<file path="src/rtl/seq_round_ctrl_if.sv">
// Bundle between the game top level, the sequence decoder and the round controller.
// The controller takes the slave side; the top level (with the decoder) drives the master side.
interface seq_round_ctrl_if;
  logic       start;
  logic [3:0] round;
  logic       tick;
  logic [3:0] seq_addr;
  logic [3:0] seq_val;
  logic [3:0] btn;
  logic [3:0] leds;
  logic       busy;
  logic       play_done;
  logic       hit;
  logic       win;
  logic       fail;

  modport master (
    output start, round, tick, seq_val, btn,
    input  seq_addr, leds, busy, play_done, hit, win, fail
  );

  modport slave (
    input  start, round, tick, seq_val, btn,
    output seq_addr, leds, busy, play_done, hit, win, fail
  );
endinterface

</file>
<file path="src/rtl/seq_round_ctrl.sv">
// Round controller for the memory-sequence game: plays steps 0..round on the LEDs,
// then checks the player's presses against the same steps.
//
// state    | meaning
// IDLE     | waiting for start; tick and btn ignored
// SHOW_ON  | LED lit with decoder code for step idx
// SHOW_OFF | dark gap after a step
// WAIT_IN  | player input phase, timer counts ticks since last press
module seq_round_ctrl #(
  parameter int TICKS_ON  = 4,
  parameter int TICKS_OFF = 2,
  parameter int TIMEOUT   = 8
) (
  input logic             clock,
  input logic             reset,
  seq_round_ctrl_if.slave bus
);

  localparam logic [1:0] IDLE     = 2'd0;
  localparam logic [1:0] SHOW_ON  = 2'd1;
  localparam logic [1:0] SHOW_OFF = 2'd2;
  localparam logic [1:0] WAIT_IN  = 2'd3;

  localparam int TMAX_A = (TICKS_ON > TICKS_OFF) ? TICKS_ON : TICKS_OFF;
  localparam int TMAX   = (TMAX_A > TIMEOUT) ? TMAX_A : TIMEOUT;
  localparam int TW     = (TMAX < 2) ? 1 : $clog2(TMAX);

  localparam logic [TW-1:0] ON_LAST  = TW'(TICKS_ON - 1);
  localparam logic [TW-1:0] OFF_LAST = TW'(TICKS_OFF - 1);
  localparam logic [TW-1:0] TO_LAST  = TW'(TIMEOUT - 1);

  logic [1:0]    state;
  logic [3:0]    idx;
  logic [3:0]    round_r;
  logic [TW-1:0] timer;
  logic          play_done_r, hit_r, win_r, fail_r;

  always_ff @(posedge clock) begin
    if (reset) begin
      state       <= IDLE;
      idx         <= '0;
      round_r     <= '0;
      timer       <= '0;
      play_done_r <= 1'b0;
      hit_r       <= 1'b0;
      win_r       <= 1'b0;
      fail_r      <= 1'b0;
    end else begin
      play_done_r <= 1'b0;
      hit_r       <= 1'b0;
      win_r       <= 1'b0;
      fail_r      <= 1'b0;
      case (state)
        IDLE: begin
          if (bus.start) begin
            round_r <= bus.round;
            idx     <= '0;
            timer   <= '0;
            state   <= SHOW_ON;
          end
        end
        SHOW_ON: begin
          if (bus.tick) begin
            if (timer == ON_LAST) begin
              timer <= '0;
              state <= SHOW_OFF;
            end else begin
              timer <= timer + 1'b1;
            end
          end
        end
        SHOW_OFF: begin
          if (bus.tick) begin
            if (timer == OFF_LAST) begin
              timer <= '0;
              if (idx == round_r) begin
                idx         <= '0;
                play_done_r <= 1'b1;
                state       <= WAIT_IN;
              end else begin
                idx   <= idx + 1'b1;
                state <= SHOW_ON;
              end
            end else begin
              timer <= timer + 1'b1;
            end
          end
        end
        WAIT_IN: begin
          // A press always beats a same-cycle tick.
          if (bus.btn != 4'b0000) begin
            timer <= '0;
            if (bus.btn == bus.seq_val) begin
              hit_r <= 1'b1;
              if (idx == round_r) begin
                win_r <= 1'b1;
                idx   <= '0;
                state <= IDLE;
              end else begin
                idx <= idx + 1'b1;
              end
            end else begin
              fail_r <= 1'b1;
              idx    <= '0;
              state  <= IDLE;
            end
          end else if (bus.tick) begin
            if (timer == TO_LAST) begin
              fail_r <= 1'b1;
              timer  <= '0;
              idx    <= '0;
              state  <= IDLE;
            end else begin
              timer <= timer + 1'b1;
            end
          end
        end
        default: state <= IDLE;
      endcase
    end
  end

  assign bus.seq_addr  = idx;
  assign bus.leds      = (state == SHOW_ON) ? bus.seq_val : 4'b0000;
  assign bus.busy      = (state != IDLE);
  assign bus.play_done = play_done_r;
  assign bus.hit       = hit_r;
  assign bus.win       = win_r;
  assign bus.fail      = fail_r;

endmodule

</file>
<file path="src/flat_wrapper.sv">
// flat-port wrapper written by rule: the top's interface ports become plain ports
module seq_round_ctrl_flat 
#(
  parameter int TICKS_ON  = 4,
  parameter int TICKS_OFF = 2,
  parameter int TIMEOUT   = 8
)
  (clock, reset, bus_start, bus_round, bus_tick, bus_seq_val, bus_btn, bus_seq_addr, bus_leds, bus_busy, bus_play_done, bus_hit, bus_win, bus_fail);
  seq_round_ctrl_if bus_i ();
  input logic clock;
  input logic reset;
  input wire logic [$bits(bus_i.start)-1:0] bus_start;
  input wire logic [$bits(bus_i.round)-1:0] bus_round;
  input wire logic [$bits(bus_i.tick)-1:0] bus_tick;
  input wire logic [$bits(bus_i.seq_val)-1:0] bus_seq_val;
  input wire logic [$bits(bus_i.btn)-1:0] bus_btn;
  output wire logic [$bits(bus_i.seq_addr)-1:0] bus_seq_addr;
  output wire logic [$bits(bus_i.leds)-1:0] bus_leds;
  output wire logic [$bits(bus_i.busy)-1:0] bus_busy;
  output wire logic [$bits(bus_i.play_done)-1:0] bus_play_done;
  output wire logic [$bits(bus_i.hit)-1:0] bus_hit;
  output wire logic [$bits(bus_i.win)-1:0] bus_win;
  output wire logic [$bits(bus_i.fail)-1:0] bus_fail;
  assign bus_i.start = bus_start;
  assign bus_i.round = bus_round;
  assign bus_i.tick = bus_tick;
  assign bus_i.seq_val = bus_seq_val;
  assign bus_i.btn = bus_btn;
  assign bus_seq_addr = bus_i.seq_addr;
  assign bus_leds = bus_i.leds;
  assign bus_busy = bus_i.busy;
  assign bus_play_done = bus_i.play_done;
  assign bus_hit = bus_i.hit;
  assign bus_win = bus_i.win;
  assign bus_fail = bus_i.fail;
  seq_round_ctrl #(.TICKS_ON(TICKS_ON), .TICKS_OFF(TICKS_OFF), .TIMEOUT(TIMEOUT)) u_core (.clock(clock), .reset(reset), .bus(bus_i));
endmodule
</file>
<file path="config.mk">
export PLATFORM = asap7
export DESIGN_NAME = seq_round_ctrl_flat
export DESIGN_NICKNAME = d
export VERILOG_FILES = /design/src/rtl/seq_round_ctrl_if.sv /design/src/rtl/seq_round_ctrl.sv /design/src/flat_wrapper.sv
export SDC_FILE = /design/constraint.sdc
export NUM_CORES = 1
export LEC_CHECK = 0
export BUFFER_PORTS_ARGS = -buffer_cell BUFx2_ASAP7_75t_R
export CAP_MARGIN = 0
export CORE_UTILIZATION = 40
export CORNER = WC
export CTS_BUF_LIST = BUFx8_ASAP7_75t_R
export CTS_CLUSTER_DIAMETER = 5
export DETAILED_ROUTE_END_ITERATION = 7
export SLEW_MARGIN = 20
export SYNTH_ARGS = -nofsm -noshare
export SYNTH_HDL_FRONTEND = slang
export SYNTH_SLANG_ARGS = --single-unit
</file>
<file path="constraint.sdc">
# times in ps, capacitances in fF
create_clock -name clock -period 985 [get_ports clock]
set_input_delay 295.5 -clock clock [delete_from_list [all_inputs] [get_ports clock]]
set_output_delay 295.5 -clock clock [all_outputs]
set_load 2 [all_outputs]
</file>
* Yosys cells after proc, flatten, opt, wreduce, memory -nomap -nowiden
Index checks and enable logic that the tools add are counted.
** Operators by class
- Multiplexer cells :: 37
- Reduce and logical (&&, ||, !) cells :: 12
- Equality and inequality tests :: 16
- Add/subtract/negate cells :: 2
- Bitwise gates (word level) :: 6
** Operators with widths (number)
- 4-bit 2-to-1 mux :: 9
- 3-bit 2-to-1 mux :: 8
- 2-bit 2-to-1 mux :: 11
- 3-bit one-hot mux with 4 select lines :: 1
- 4-bit one-hot mux with 3 select lines :: 1
- 4-bit == test :: 2
- 2-bit one-hot mux with 4 select lines :: 1
- 8-bit AND reduction :: 1
- 4-bit OR reduction :: 2
- 1-bit 2-to-1 mux :: 6
- 2-bit != test (second input constant) :: 3
- 1-bit NOT :: 6
- 6-bit AND reduction :: 1
- 4-bit by 1-bit adder with 4-bit output (second input constant) :: 1
- 2-bit == test (second input constant) :: 2
- 2-bit by 1-bit != test with 1-bit output (second input constant) :: 2
- 4-bit by 3-bit != test with 1-bit output (second input constant) :: 1
- 4-bit AND reduction :: 1
- 4-bit nonzero test :: 1
- 3-bit by 1-bit adder with 3-bit output (second input constant) :: 1
- 3-bit by 1-bit == test with 1-bit output (second input constant) :: 1
- 3-bit by 2-bit == test with 1-bit output (second input constant) :: 1
- 3-bit == test (second input constant) :: 1
- 3-bit by 1-bit != test with 1-bit output (second input constant) :: 1
- other kinds (8) :: 8
** Word-level totals
- Flip-flop bits (word level) :: 17
- Word-level logic and storage cells :: 81

* Longest topological paths before layout
Gate-level depths: netlist (run 1).
- Word-level depth :: 5
- Depth in mapped cells :: 8

* Worst setup path before layout (run 1)
Ideal clock, no wire load.
- Path kind :: input -> output
- Start point :: input bus_seq_val[0]
- End point :: output bus_leds[0]
- Setup slack :: 351.2 ps
- Buffers on the path :: 0
- Cell stages on the path :: 1
- Arrival :: 338.3 ps
- Cells stage by stage :: AND3x1
** On the way
- Word-level cells in the longest chain between the ends :: 1
** RTL lines
- start: declaration :: RTL line flat_wrapper.sv:15 : input wire logic [$bits(bus_i.seq_val)-1:0] bus_seq_val;
- 4-bit 2-to-1 mux :: RTL line seq_round_ctrl.sv:124 : assign bus.leds = (state == SHOW_ON) ? bus.seq_val : 4'b0000;
- end: declaration :: RTL line flat_wrapper.sv:18 : output wire logic [$bits(bus_i.leds)-1:0] bus_leds;
Every way passes these cells.

* Worst setup path in the final report (run 1)
- Start point :: input bus_seq_val[1]
- End point :: output bus_leds[1]
Same word-level chain as after synthesis.

==> results of run 1 <==
per-layer routing:
| metal | track usage (%) | share of wire, % |
|---|---|---|
| M5 | 1.89 | 3.3 |
| M7 | 0 | 0 |
| M6 | 0 | 0 |
| M3 | 10.9 | 47 |
| M2 | 11.3 | 39 |
| M4 | 3.12 | 10 |
power breakdown:
part           leakage (nW)  internal (mW)  total [mW]  switching [mW]
registers              44.8         0.0218      0.0284         0.00662
clock network          11.3        0.00850      0.0144         0.00593
logic                   177         0.0223      0.0427          0.0202
total                   233         0.0526      0.0856          0.0328
final cells by class:
class                      instances  area (sq um)
clock buffer                       3         0.525
inverter                          19         0.846
clock inverter                     1        0.0875
tap                               46          1.34
fill                             227          20.3
multi-input combinational         88          9.52
timing repair buffer              28          2.04
sequential                        17          4.96
cells in the mapped netlist:
cell                  number  share of area [%]
AND2x2_ASAP7_75t_R         5                2.7
AND2x4_ASAP7_75t_R         1               0.89
AND3x1_ASAP7_75t_R         9                4.8
AND4x1_ASAP7_75t_R         1               0.62
AND5x1_ASAP7_75t_R         2                1.4
AND5x2_ASAP7_75t_R         1                1.8
AO21x1_ASAP7_75t_R        10                5.3
AO21x2_ASAP7_75t_R         2                1.2
AO22x1_ASAP7_75t_R         1               0.80
AOI221x1_ASAP7_75t_R       1                1.2
BUFx2_ASAP7_75t_R          6                2.7
BUFx3_ASAP7_75t_R          3                1.6
BUFx6f_ASAP7_75t_R         3                2.7
DFFHQNx1_ASAP7_75t_R      17                 30
INVx1_ASAP7_75t_R         18                4.8
INVx2_ASAP7_75t_R          1               0.35
NAND2x1_ASAP7_75t_R       13                6.9
NOR2x1_ASAP7_75t_R         5                2.7
OA211x2_ASAP7_75t_R       10                7.1
OA21x2_ASAP7_75t_R         2                1.2
OAI21x1_ASAP7_75t_R        5                3.5
OR2x2_ASAP7_75t_R          1               0.53
OR3x1_ASAP7_75t_R          5                2.7
OR4x1_ASAP7_75t_R          2                1.2
OR5x1_ASAP7_75t_R          2                1.4
XNOR2x1_ASAP7_75t_R        1                1.1
XNOR2x2_ASAP7_75t_R        9                8.8
metrics by stage:
step	utilization, %	setup WS [ps]
after floorplan	-	351
after global placement	47.3	302
after detailed placement	47.3	300
after CTS	48.8	299
after global routing	48.8	297
final	48.8	298
state kept, by name (all words and copies together) (netlist names):
signal and flops:
u_core.round_r 4, u_core.timer 3, u_core.bus.hit 1, u_core.bus.win 1
u_core.state 2, u_core.bus.play_done 1, u_core.bus.fail 1, u_core.bus.seq_addr 4
worst paths after layout:
kind | depth (start not counted) | slack, ps | start | end
min | 1 | 111 | u_core.timer[2]$_SDFFE_PP0P_ | u_core.timer[2]$_SDFFE_PP0P_
max reg2reg | 6 | 512 | u_core.state[1]$_SDFFE_PP0P_ | u_core.bus.seq_addr[3]$_SDFFE_PP0P_
max | 3 | 298 | bus_seq_val[1] | bus_leds[1]
min reg2reg | 1 | 111 | u_core.timer[2]$_SDFFE_PP0P_ | u_core.timer[2]$_SDFFE_PP0P_
cell families (layout without fill, tap and decap cells):
family,count (synthesis),in the layout,synth area share [%]
DFF,17,17,30.1
buffers and inverters,31,51,12.0
AOI/OAI and AO/OA,31,31,20.5
and+or+nand+nor,47,47,27.5
xor gates and xnor gates,10,10,9.83
==> results.toml, run 1 <==
[finish]
final_cell_count_no_fill = 202
mostFrequentLayoutCell = "BUFx2_ASAP7_75t_R"
antenna_cells_inserted = 0
most-common-layout-cells = "BUFx2_ASAP7_75t_R, INVx1_ASAP7_75t_R, DFFHQNx1_ASAP7_75t_R, NAND2x1_ASAP7_75t_R"
finish.net_count = 173
syn_to_final_growth_pct = 17.4
layout.cell_area.non_filler_sq_um = 19.3
layout-drive-gt1-share_pct = 41.0

[clock_network]
clk_transition_reported_paths_ps = 22
cts.hold.buffers_added = 0
htree_num_levels = 1
resize_count_post_cts = 0
tritoncts = "done"
post_cts.repair.setup_buffers = 0
cts_root_buf = "BUFx8_ASAP7_75t_R"
cts_sinks = 17
clk_latency_ps = 63
cts.path.max_buffers = 2
cts_made_buffers = 3

[floorplan]
floorplan.die_area_sq_um = 70.8
pin_count = 29
floorplan.core_area_sq_um = 39.6
initial_utilization_pct = 41.6
die_x_um = 8.41
die-height_um = 8.41
num_rows = 23

[timing]
timing.clock.skew_ps = 2.83
tightestPinTransition_ps = 180
timing.max_slew.rel_slack_pct = 43.8
fin_worst_hold_slack_ps = 111
finalHoldViolCount = 0
final-setup-viol-count = 0
final_period_minus_worst_setup_slack_ps = 687
min_period_over_period_pct = 69.8
drv_slew = 0
grt_setup_unrepaired = "no"
timing.setup.tns_ps = 0
fmaxAchievable_mhz = 1460

[routing]
wl_m4_um = 32
drt_first_pass_iters = 4
viasPerCell = 5.80
detailroute.via_count = 1171
post_drt_wl_per_cell_um = 1.52
wirelength_um = 307
route.detailed.drc = 0
route.layer.m2.wl_um = 120
drt_iter0_markers = 41
route.m3.wl_um = 143
ant_nets = 0

[setup_path]
crit_path_cell_trace = "BUFx2 -> AND3x1 -> BUFx2"
timing.critical_path.slowest_cell_delay_ps = 38
setup.worst_path.start_class = "input port"
critical_path.slowest_cell = "AND3x1_ASAP7_75t_R"
worstSetupPathType = "input port to output pin"
worstPathArrival_ps = 392
crit_buf_inv = 2
cp_common_cell = "BUFx2_ASAP7_75t_R"
worst-endpoint-required_ps = 690
timing.critical_path.to_type = "output pin"
critPathTopFamily = "buffers and inverters"
critical_path.max_fanout = 2

[grt]
first_global_vias = 1140
residual_overflow_from_global_routing = 0
grt_first_pass_wirelength_um = 488
grt_start_max_net_pins = 16
track_usage_pct = 5.56

[run]
timing.max_cap.violations = 0

[power_and_ir_drop]
power_density_nw_per_um2 = 4430
p_leak_nw = 233
p_total_mw = 0.0856
ir_worst_vdd_v = 0.00135

[synthesis]
seq_area_frac_synth_pct = 30.1
synth_area_sq_um = 16.5
syn_nets = 152
avgSynthCellArea_sq_um = 0.121
postSynthRegisterBits = 17
synthDistinctLibCells = 27
postSynthCellCount = 136
yosys_warning_count = 1

[status]
outcome = "completed"

[placed_design]
placed_cell_area_sq_um = 18.7
place.gp.congestion = 0.546
io_buffer_count = 28
hpwl_um = 242
placed_cells_incl_taps = 198

[hold_path]
min-delay-path-class = "flip-flop to flip-flop"
Note: power is estimated with default switching activity, not from simulation.
==> run 2, diff against run 1 <==
==> constraint.sdc (replaced) <==
# times in ps, capacitances in fF
create_clock -name clock -period 650 [get_ports clock]
set_input_delay 195 -clock clock [delete_from_list [all_inputs] [get_ports clock]]
set_output_delay 195 -clock clock [all_outputs]
set_load 2 [all_outputs]
==> run 2 against run 1 <==
Register-to-register slack got worse by 340 ps; clock power increased by 51%; via count increased by 2.6%; global-route usage increased by 0.084 points; cell area unchanged; worst hold slack got worse by 0.96 ps; utilization unchanged; worst setup slack got worse by 220 ps; critical path depth unchanged; power increased by 52%; largest cell class unchanged; largest power group unchanged; highest routed layer unchanged.
==> results.toml, run 2 (synthesis gave the netlist of run 1 again) <==
[floorplan]
pin_count = 29
floorplan.core_area_sq_um = 39.6
floorplan.die_area_sq_um = 70.8
initial_utilization_pct = 41.6
die-height_um = 8.41
die_x_um = 8.41
num_rows = 23

[finish]
mostFrequentLayoutCell = "BUFx2_ASAP7_75t_R"
syn_to_final_growth_pct = 17.4
finish.net_count = 173
layout.cell_area.non_filler_sq_um = 19.3
most-common-layout-cells = "BUFx2_ASAP7_75t_R, INVx1_ASAP7_75t_R, DFFHQNx1_ASAP7_75t_R, NAND2x1_ASAP7_75t_R"
final.fill_count = 219
antenna_cells_inserted = 0
layout-drive-gt1-share_pct = 41.0

[clock_network]
cts_sinks = 17
cts_made_buffers = 3
clk_latency_ps = 63
cts_root_buf = "BUFx8_ASAP7_75t_R"
cts.hold.buffers_added = 0
cts.path.max_buffers = 2
post_cts.repair.setup_buffers = 0
resize_count_post_cts = 0
tritoncts = "done"
clk_transition_reported_paths_ps = 23
htree_num_levels = 1

[power_and_ir_drop]
power_density_nw_per_um2 = 6710
p_leak_nw = 233
clkPwrFrac_pct = 16.8
netSwitchingPower_mw = 0.0498
p_int_mw = 0.0797
seqPwrFrac_pct = 33.2
ir_worst_vdd_v = 0.00185
pwr-share-comb_pct = 50.0
power_switching_share_pct = 38.4

[setup_path]
worstPathArrival_ps = 376
crit_path_cell_trace = "INVx1 -> AND3x1 -> BUFx2"
crit_buf_inv = 2
worst-endpoint-required_ps = 455
critical_path.max_fanout = 15
critPathTopFamily = "flip-flops"
r2r_setup_slack_ps = 169
timing.critical_path.slowest_cell_delay_ps = 142
worstSetupPathType = "flip-flop to output pin"
setup.worst_path.start_class = "flip-flop"
critical_path.slowest_cell = "DFFHQNx1_ASAP7_75t_R"
timing.critical_path.to_type = "output pin"

[timing]
final_period_minus_worst_setup_slack_ps = 571
final-setup-viol-count = 0
worst_slack_ps = 78.8
timing.clock.skew_ps = 2.83
timing.max_slew.rel_slack_pct = 42.6
grt_setup_unrepaired = "no"
drv_slew = 0
timing.setup.tns_ps = 0
finalHoldViolCount = 0
tightestPinTransition_ps = 184
fin_worst_hold_slack_ps = 110
fmaxAchievable_mhz = 1750
min_period_over_period_pct = 87.9

[routing]
route.detailed.drc = 0
ant_nets = 0
post_drt_wl_per_cell_um = 1.51
drt_first_pass_iters = 3
wirelength_um = 306
detailroute.via_count = 1201
viasPerCell = 5.95
drt_iter0_markers = 12

[grt]
grt_start_max_net_pins = 16
grt_first_pass_wirelength_um = 497
first_global_vias = 1175
track_usage_pct = 5.64
residual_overflow_from_global_routing = 0

[placed_design]
io_buffer_count = 28
place.gp.congestion = 0.523
hpwl_um = 244
placed_cell_area_sq_um = 18.7
dpl_worst_slack_ps = 127

[status]
outcome = "completed"

[run]
timing.max_cap.violations = 0

[hold_path]
min-delay-path-class = "flip-flop to flip-flop"
[run 2: cell counts in the layout (fill, tap and decap cells not counted)]
No cell type changed its count.
[run 2: power by group through the flow]
stage / sequential (mW) / clock (mW) / combinational (mW)
floorplan: 0.0380 / 0 / 0.0679
global placement: 0.0437 / 0 / 0.0644
detailed placement: 0.0438 / 0 / 0.0648
CTS: 0.0430 / 0.0221 / 0.0651
global route: 0.0438 / 0.0228 / 0.0681
finish: 0.0431 / 0.0218 / 0.0649
[run 2: final cells by class]
class | instances | area [sq um] | area share [%]
sequential | 17 | 4.96 | 25.7
timing repair buffer | 28 | 2.04 | 10.6
clock inverter | 1 | 0.0875 | 0.453
clock buffer | 3 | 0.525 | 2.72
inverter | 19 | 0.846 | 4.38
multi-input combinational | 88 | 9.52 | 49.3
tap | 46 | 1.34 | 6.94
[run 2: routing by layer]
layer	GRT usage (%)	wire, um	up-vias
M2	11.9	124	630
M7	0	0	-
M3	10.8	139	62
M1	-	-	495
M4	2.46	28	14
M5	2.52	14	0
M6	0	0	0
[run 2: worst reg2reg max path, stage delays in order, from the launching register on]
cell	delay (ps)
DFFHQNx1_ASAP7_75t_R	149
INVx1_ASAP7_75t_R	82
NAND2x1_ASAP7_75t_R	49
OAI21x1_ASAP7_75t_R	41
OR5x1_ASAP7_75t_R	90
XNOR2x1_ASAP7_75t_R	26
AND2x4_ASAP7_75t_R	31
[run 2: metrics by stage]
stage / util (%) / power, mW / std cells
floorplan: - / 0.106 / 136
global placement: 47.3 / 0.108 / 198
detailed placement: 47.3 / 0.109 / 198
CTS: 48.8 / 0.130 / 202
global route: 48.8 / 0.135 / 202
finish: 48.8 / 0.130 / 202
[run 2: worst paths after layout]
path,startpoint,to,cells after the start
setup / recovery,u_core.state[0]$_SDFFE_PP0P_,bus_leds[2],3
hold / removal,u_core.timer[2]$_SDFFE_PP0P_,u_core.timer[2]$_SDFFE_PP0P_,1
setup reg to reg,u_core.state[0]$_SDFFE_PP0P_,u_core.bus.seq_addr[3]$_SDFFE_PP0P_,6
hold reg to reg,u_core.timer[2]$_SDFFE_PP0P_,u_core.timer[2]$_SDFFE_PP0P_,1
==> run 3, diff against run 2 <==
--- a/config.mk
+++ b/config.mk
@@ -7,12 +7,13 @@
 export LEC_CHECK = 0
 export BUFFER_PORTS_ARGS = -buffer_cell BUFx2_ASAP7_75t_R
 export CAP_MARGIN = 0
-export CORE_UTILIZATION = 40
+export CORE_UTILIZATION = 30
 export CORNER = WC
 export CTS_BUF_LIST = BUFx8_ASAP7_75t_R
 export CTS_CLUSTER_DIAMETER = 5
 export DETAILED_ROUTE_END_ITERATION = 7
-export SLEW_MARGIN = 20
+export SETUP_SLACK_MARGIN = 10.0
+export SLEW_MARGIN = 40
 export SYNTH_ARGS = -nofsm -noshare
 export SYNTH_HDL_FRONTEND = slang
 export SYNTH_SLANG_ARGS = --single-unit
==> run 3 against run 2 <==
Sequential cell count unchanged; combinational power decreased by 0.6%; highest routed layer unchanged; sequential power barely moved; worst hold slack got worse by 1.9 ps; register-to-register slack improved by 7 ps; critical path type unchanged; count of clock-buffer cells in the layout is the same; cell area grew 1.1%; fmax is 0.59% higher; via count decreased by 0.83%; utilization decreased by 12 points; first-iteration DRC count grew 140%; sequential share of layout area down 0.21 points.
==> results.toml, run 3 (synthesis gave the netlist of run 1 again) <==
[clock_network]
post_cts.repair.setup_buffers = 0
cts.hold.buffers_added = 0
cts.path.max_buffers = 2
clk_latency_ps = 63
resize_count_post_cts = 0
cts_made_buffers = 3
cts_sinks = 17
cts_root_buf = "BUFx8_ASAP7_75t_R"
clk_transition_reported_paths_ps = 21
tritoncts = "done"
htree_num_levels = 1

[setup_path]
timing.critical_path.slowest_cell_delay_ps = 139
crit_path_cell_trace = "INVx1 -> AND3x1 -> BUFx2"
worstReg2RegEnd = "u_core.bus.seq_addr[3]$_SDFFE_PP0P_"
r2r_setup_slack_ps = 176
worstPathArrival_ps = 373
timing.critical_path.to_type = "output pin"
worst-endpoint-required_ps = 455
critical_path.slowest_cell = "DFFHQNx1_ASAP7_75t_R"
setup.worst_path.start_class = "flip-flop"
critical_path.max_fanout = 15
worstSetupPathType = "flip-flop to output pin"
crit_buf_inv = 2
reg2regPathDepth = 6
reg2reg_from = "u_core.state[0]$_SDFFE_PP0P_"
critPathTopFamily = "flip-flops"

[timing]
grt_setup_unrepaired = "no"
timing.setup.tns_ps = 0
timing.clock.skew_ps = 2.62
final_period_minus_worst_setup_slack_ps = 568
drv_slew = 0
fmaxAchievable_mhz = 1760
timing.max_slew.rel_slack_pct = 47.2
tightestPinTransition_ps = 169
min_period_over_period_pct = 87.4
finalHoldViolCount = 0
final-setup-viol-count = 0

[power_and_ir_drop]
power_switching_share_pct = 38.0
power_density_nw_per_um2 = 6570
p_int_mw = 0.0794
netSwitchingPower_mw = 0.0488
clkPwrFrac_pct = 16.2
seqPwrFrac_pct = 33.6
ir_worst_vdd_v = 0.00121
p_leak_nw = 233
p_total_mw = 0.128
pwr-share-comb_pct = 50.2

[routing]
drt_first_pass_iters = 2
wirelength_um = 301
route.detailed.drc = 0
viasPerCell = 5.67
drt_iter0_markers = 29
detailroute.via_count = 1191
ant_nets = 0
post_drt_wl_per_cell_um = 1.43

[finish]
syn_to_final_growth_pct = 18.7
layout.cell_area.non_filler_sq_um = 19.5
fin_util_pct = 36.5
finish.net_count = 173
final_cell_count_no_fill = 210
most-common-layout-cells = "BUFx2_ASAP7_75t_R, INVx1_ASAP7_75t_R, DFFHQNx1_ASAP7_75t_R, NAND2x1_ASAP7_75t_R"
multi_input_area_sq_um = 9.52
final.fill_count = 268
layout-drive-gt1-share_pct = 41.7
mostFrequentLayoutCell = "BUFx2_ASAP7_75t_R"
footprint_of_the_flip_flops_and_latches_sq_um = 4.97
antenna_cells_inserted = 0

[floorplan]
initial_utilization_pct = 30.7
pin_count = 29
die_x_um = 9.41
floorplan.core_area_sq_um = 53.5
floorplan.die_area_sq_um = 88.5
die-height_um = 9.41
num_rows = 27

[hold_path]
whs_path_depth = 1
min-delay-path-class = "flip-flop to flip-flop"
timing.hold.worst.start = "u_core.timer[2]$_SDFFE_PP0P_"
worst_min_delay_path_endpoint = "u_core.timer[2]$_SDFFE_PP0P_"

[grt]
residual_overflow_from_global_routing = 0
grt_first_pass_wirelength_um = 507
track_usage_pct = 4.38
first_global_vias = 1172
grt_start_max_net_pins = 16

[placed_design]
hpwl_um = 243
io_buffer_count = 28
placed_cell_area_sq_um = 18.9
place.gp.congestion = 0.504
placed_cells_incl_taps = 206

[run]
timing.max_cap.violations = 0

[status]
outcome = "completed"
## run 3: cell count changes in the layout (fill, tap and decap cells not counted)
cell                  before  now
INVx2_ASAP7_75t_R          1    2
INVx4_ASAP7_75t_R          1    0
DFFHQNx1_ASAP7_75t_R      17   16
DFFHQNx2_ASAP7_75t_R       0    1
## run 3: final cells by class
type | count | share of cell area, %
well taps | 54 | 8.06
flip-flops and latches | 17 | 25.4
inverters | 19 | 4.33
multi-input cells | 88 | 48.7
clock inverters | 1 | 0.299
repair buffers | 28 | 10.4
clock buffers | 3 | 2.69
## run 3: worst reg2reg max path, stage delays in order (launching register included)
cell                  delay [ps]
DFFHQNx1_ASAP7_75t_R         146
INVx1_ASAP7_75t_R             82
NAND2x1_ASAP7_75t_R           50
OAI21x1_ASAP7_75t_R           36
OR5x1_ASAP7_75t_R             88
XNOR2x1_ASAP7_75t_R           26
AND2x4_ASAP7_75t_R            31
## run 3: how the worst max path moves through the flow
stage,start,end,slack (ps),cells past startpoint
after CTS,u_core.state[0]$_SDFFE_PP0P_,bus_leds[2],86,3
after global placement,bus_btn[3],u_core.bus.seq_addr[1]$_SDFFE_PP0P_,134,7
after global routing,u_core.state[0]$_SDFFE_PP0P_,bus_leds[0],72,3
after detailed placement,bus_btn[3],u_core.bus.seq_addr[2]$_SDFFE_PP0P_,125,7
after floorplan,bus_btn[3],u_core.timer[1]$_SDFFE_PP0P_,155,8
final,u_core.state[0]$_SDFFE_PP0P_,bus_leds[2],82,3
## run 3: power by group through the flow
stage / clock [mW] / sequential [mW] / combinational [mW]
3_5_place_dp: 0 / 0.0437 / 0.0644
3_3_place_gp: 0 / 0.0438 / 0.0638
2_1_floorplan: 0 / 0.0380 / 0.0679
5_1_grt: 0.0219 / 0.0439 / 0.0677
6_report: 0.0208 / 0.0431 / 0.0645
4_1_cts: 0.0211 / 0.0430 / 0.0647
## run 3: metrics by stage
step,setup WS (ps),hold slack (ps)
5_1_grt,71.9,118
6_report,82.2,108
3_3_place_gp,134,106
3_5_place_dp,125,107
2_1_floorplan,155,99.2
4_1_cts,86.3,108
## run 3: routing by layer
metal / global-route usage [%] / routed length (um) / share of wire (%)
M2: 8.81 / 112 / 37
M3: 8.93 / 151 / 50
M4: 1.91 / 27 / 9.0
M5: 1.61 / 10 / 3.3
M6: 0 / 0 / 0
M7: 0 / 0 / 0
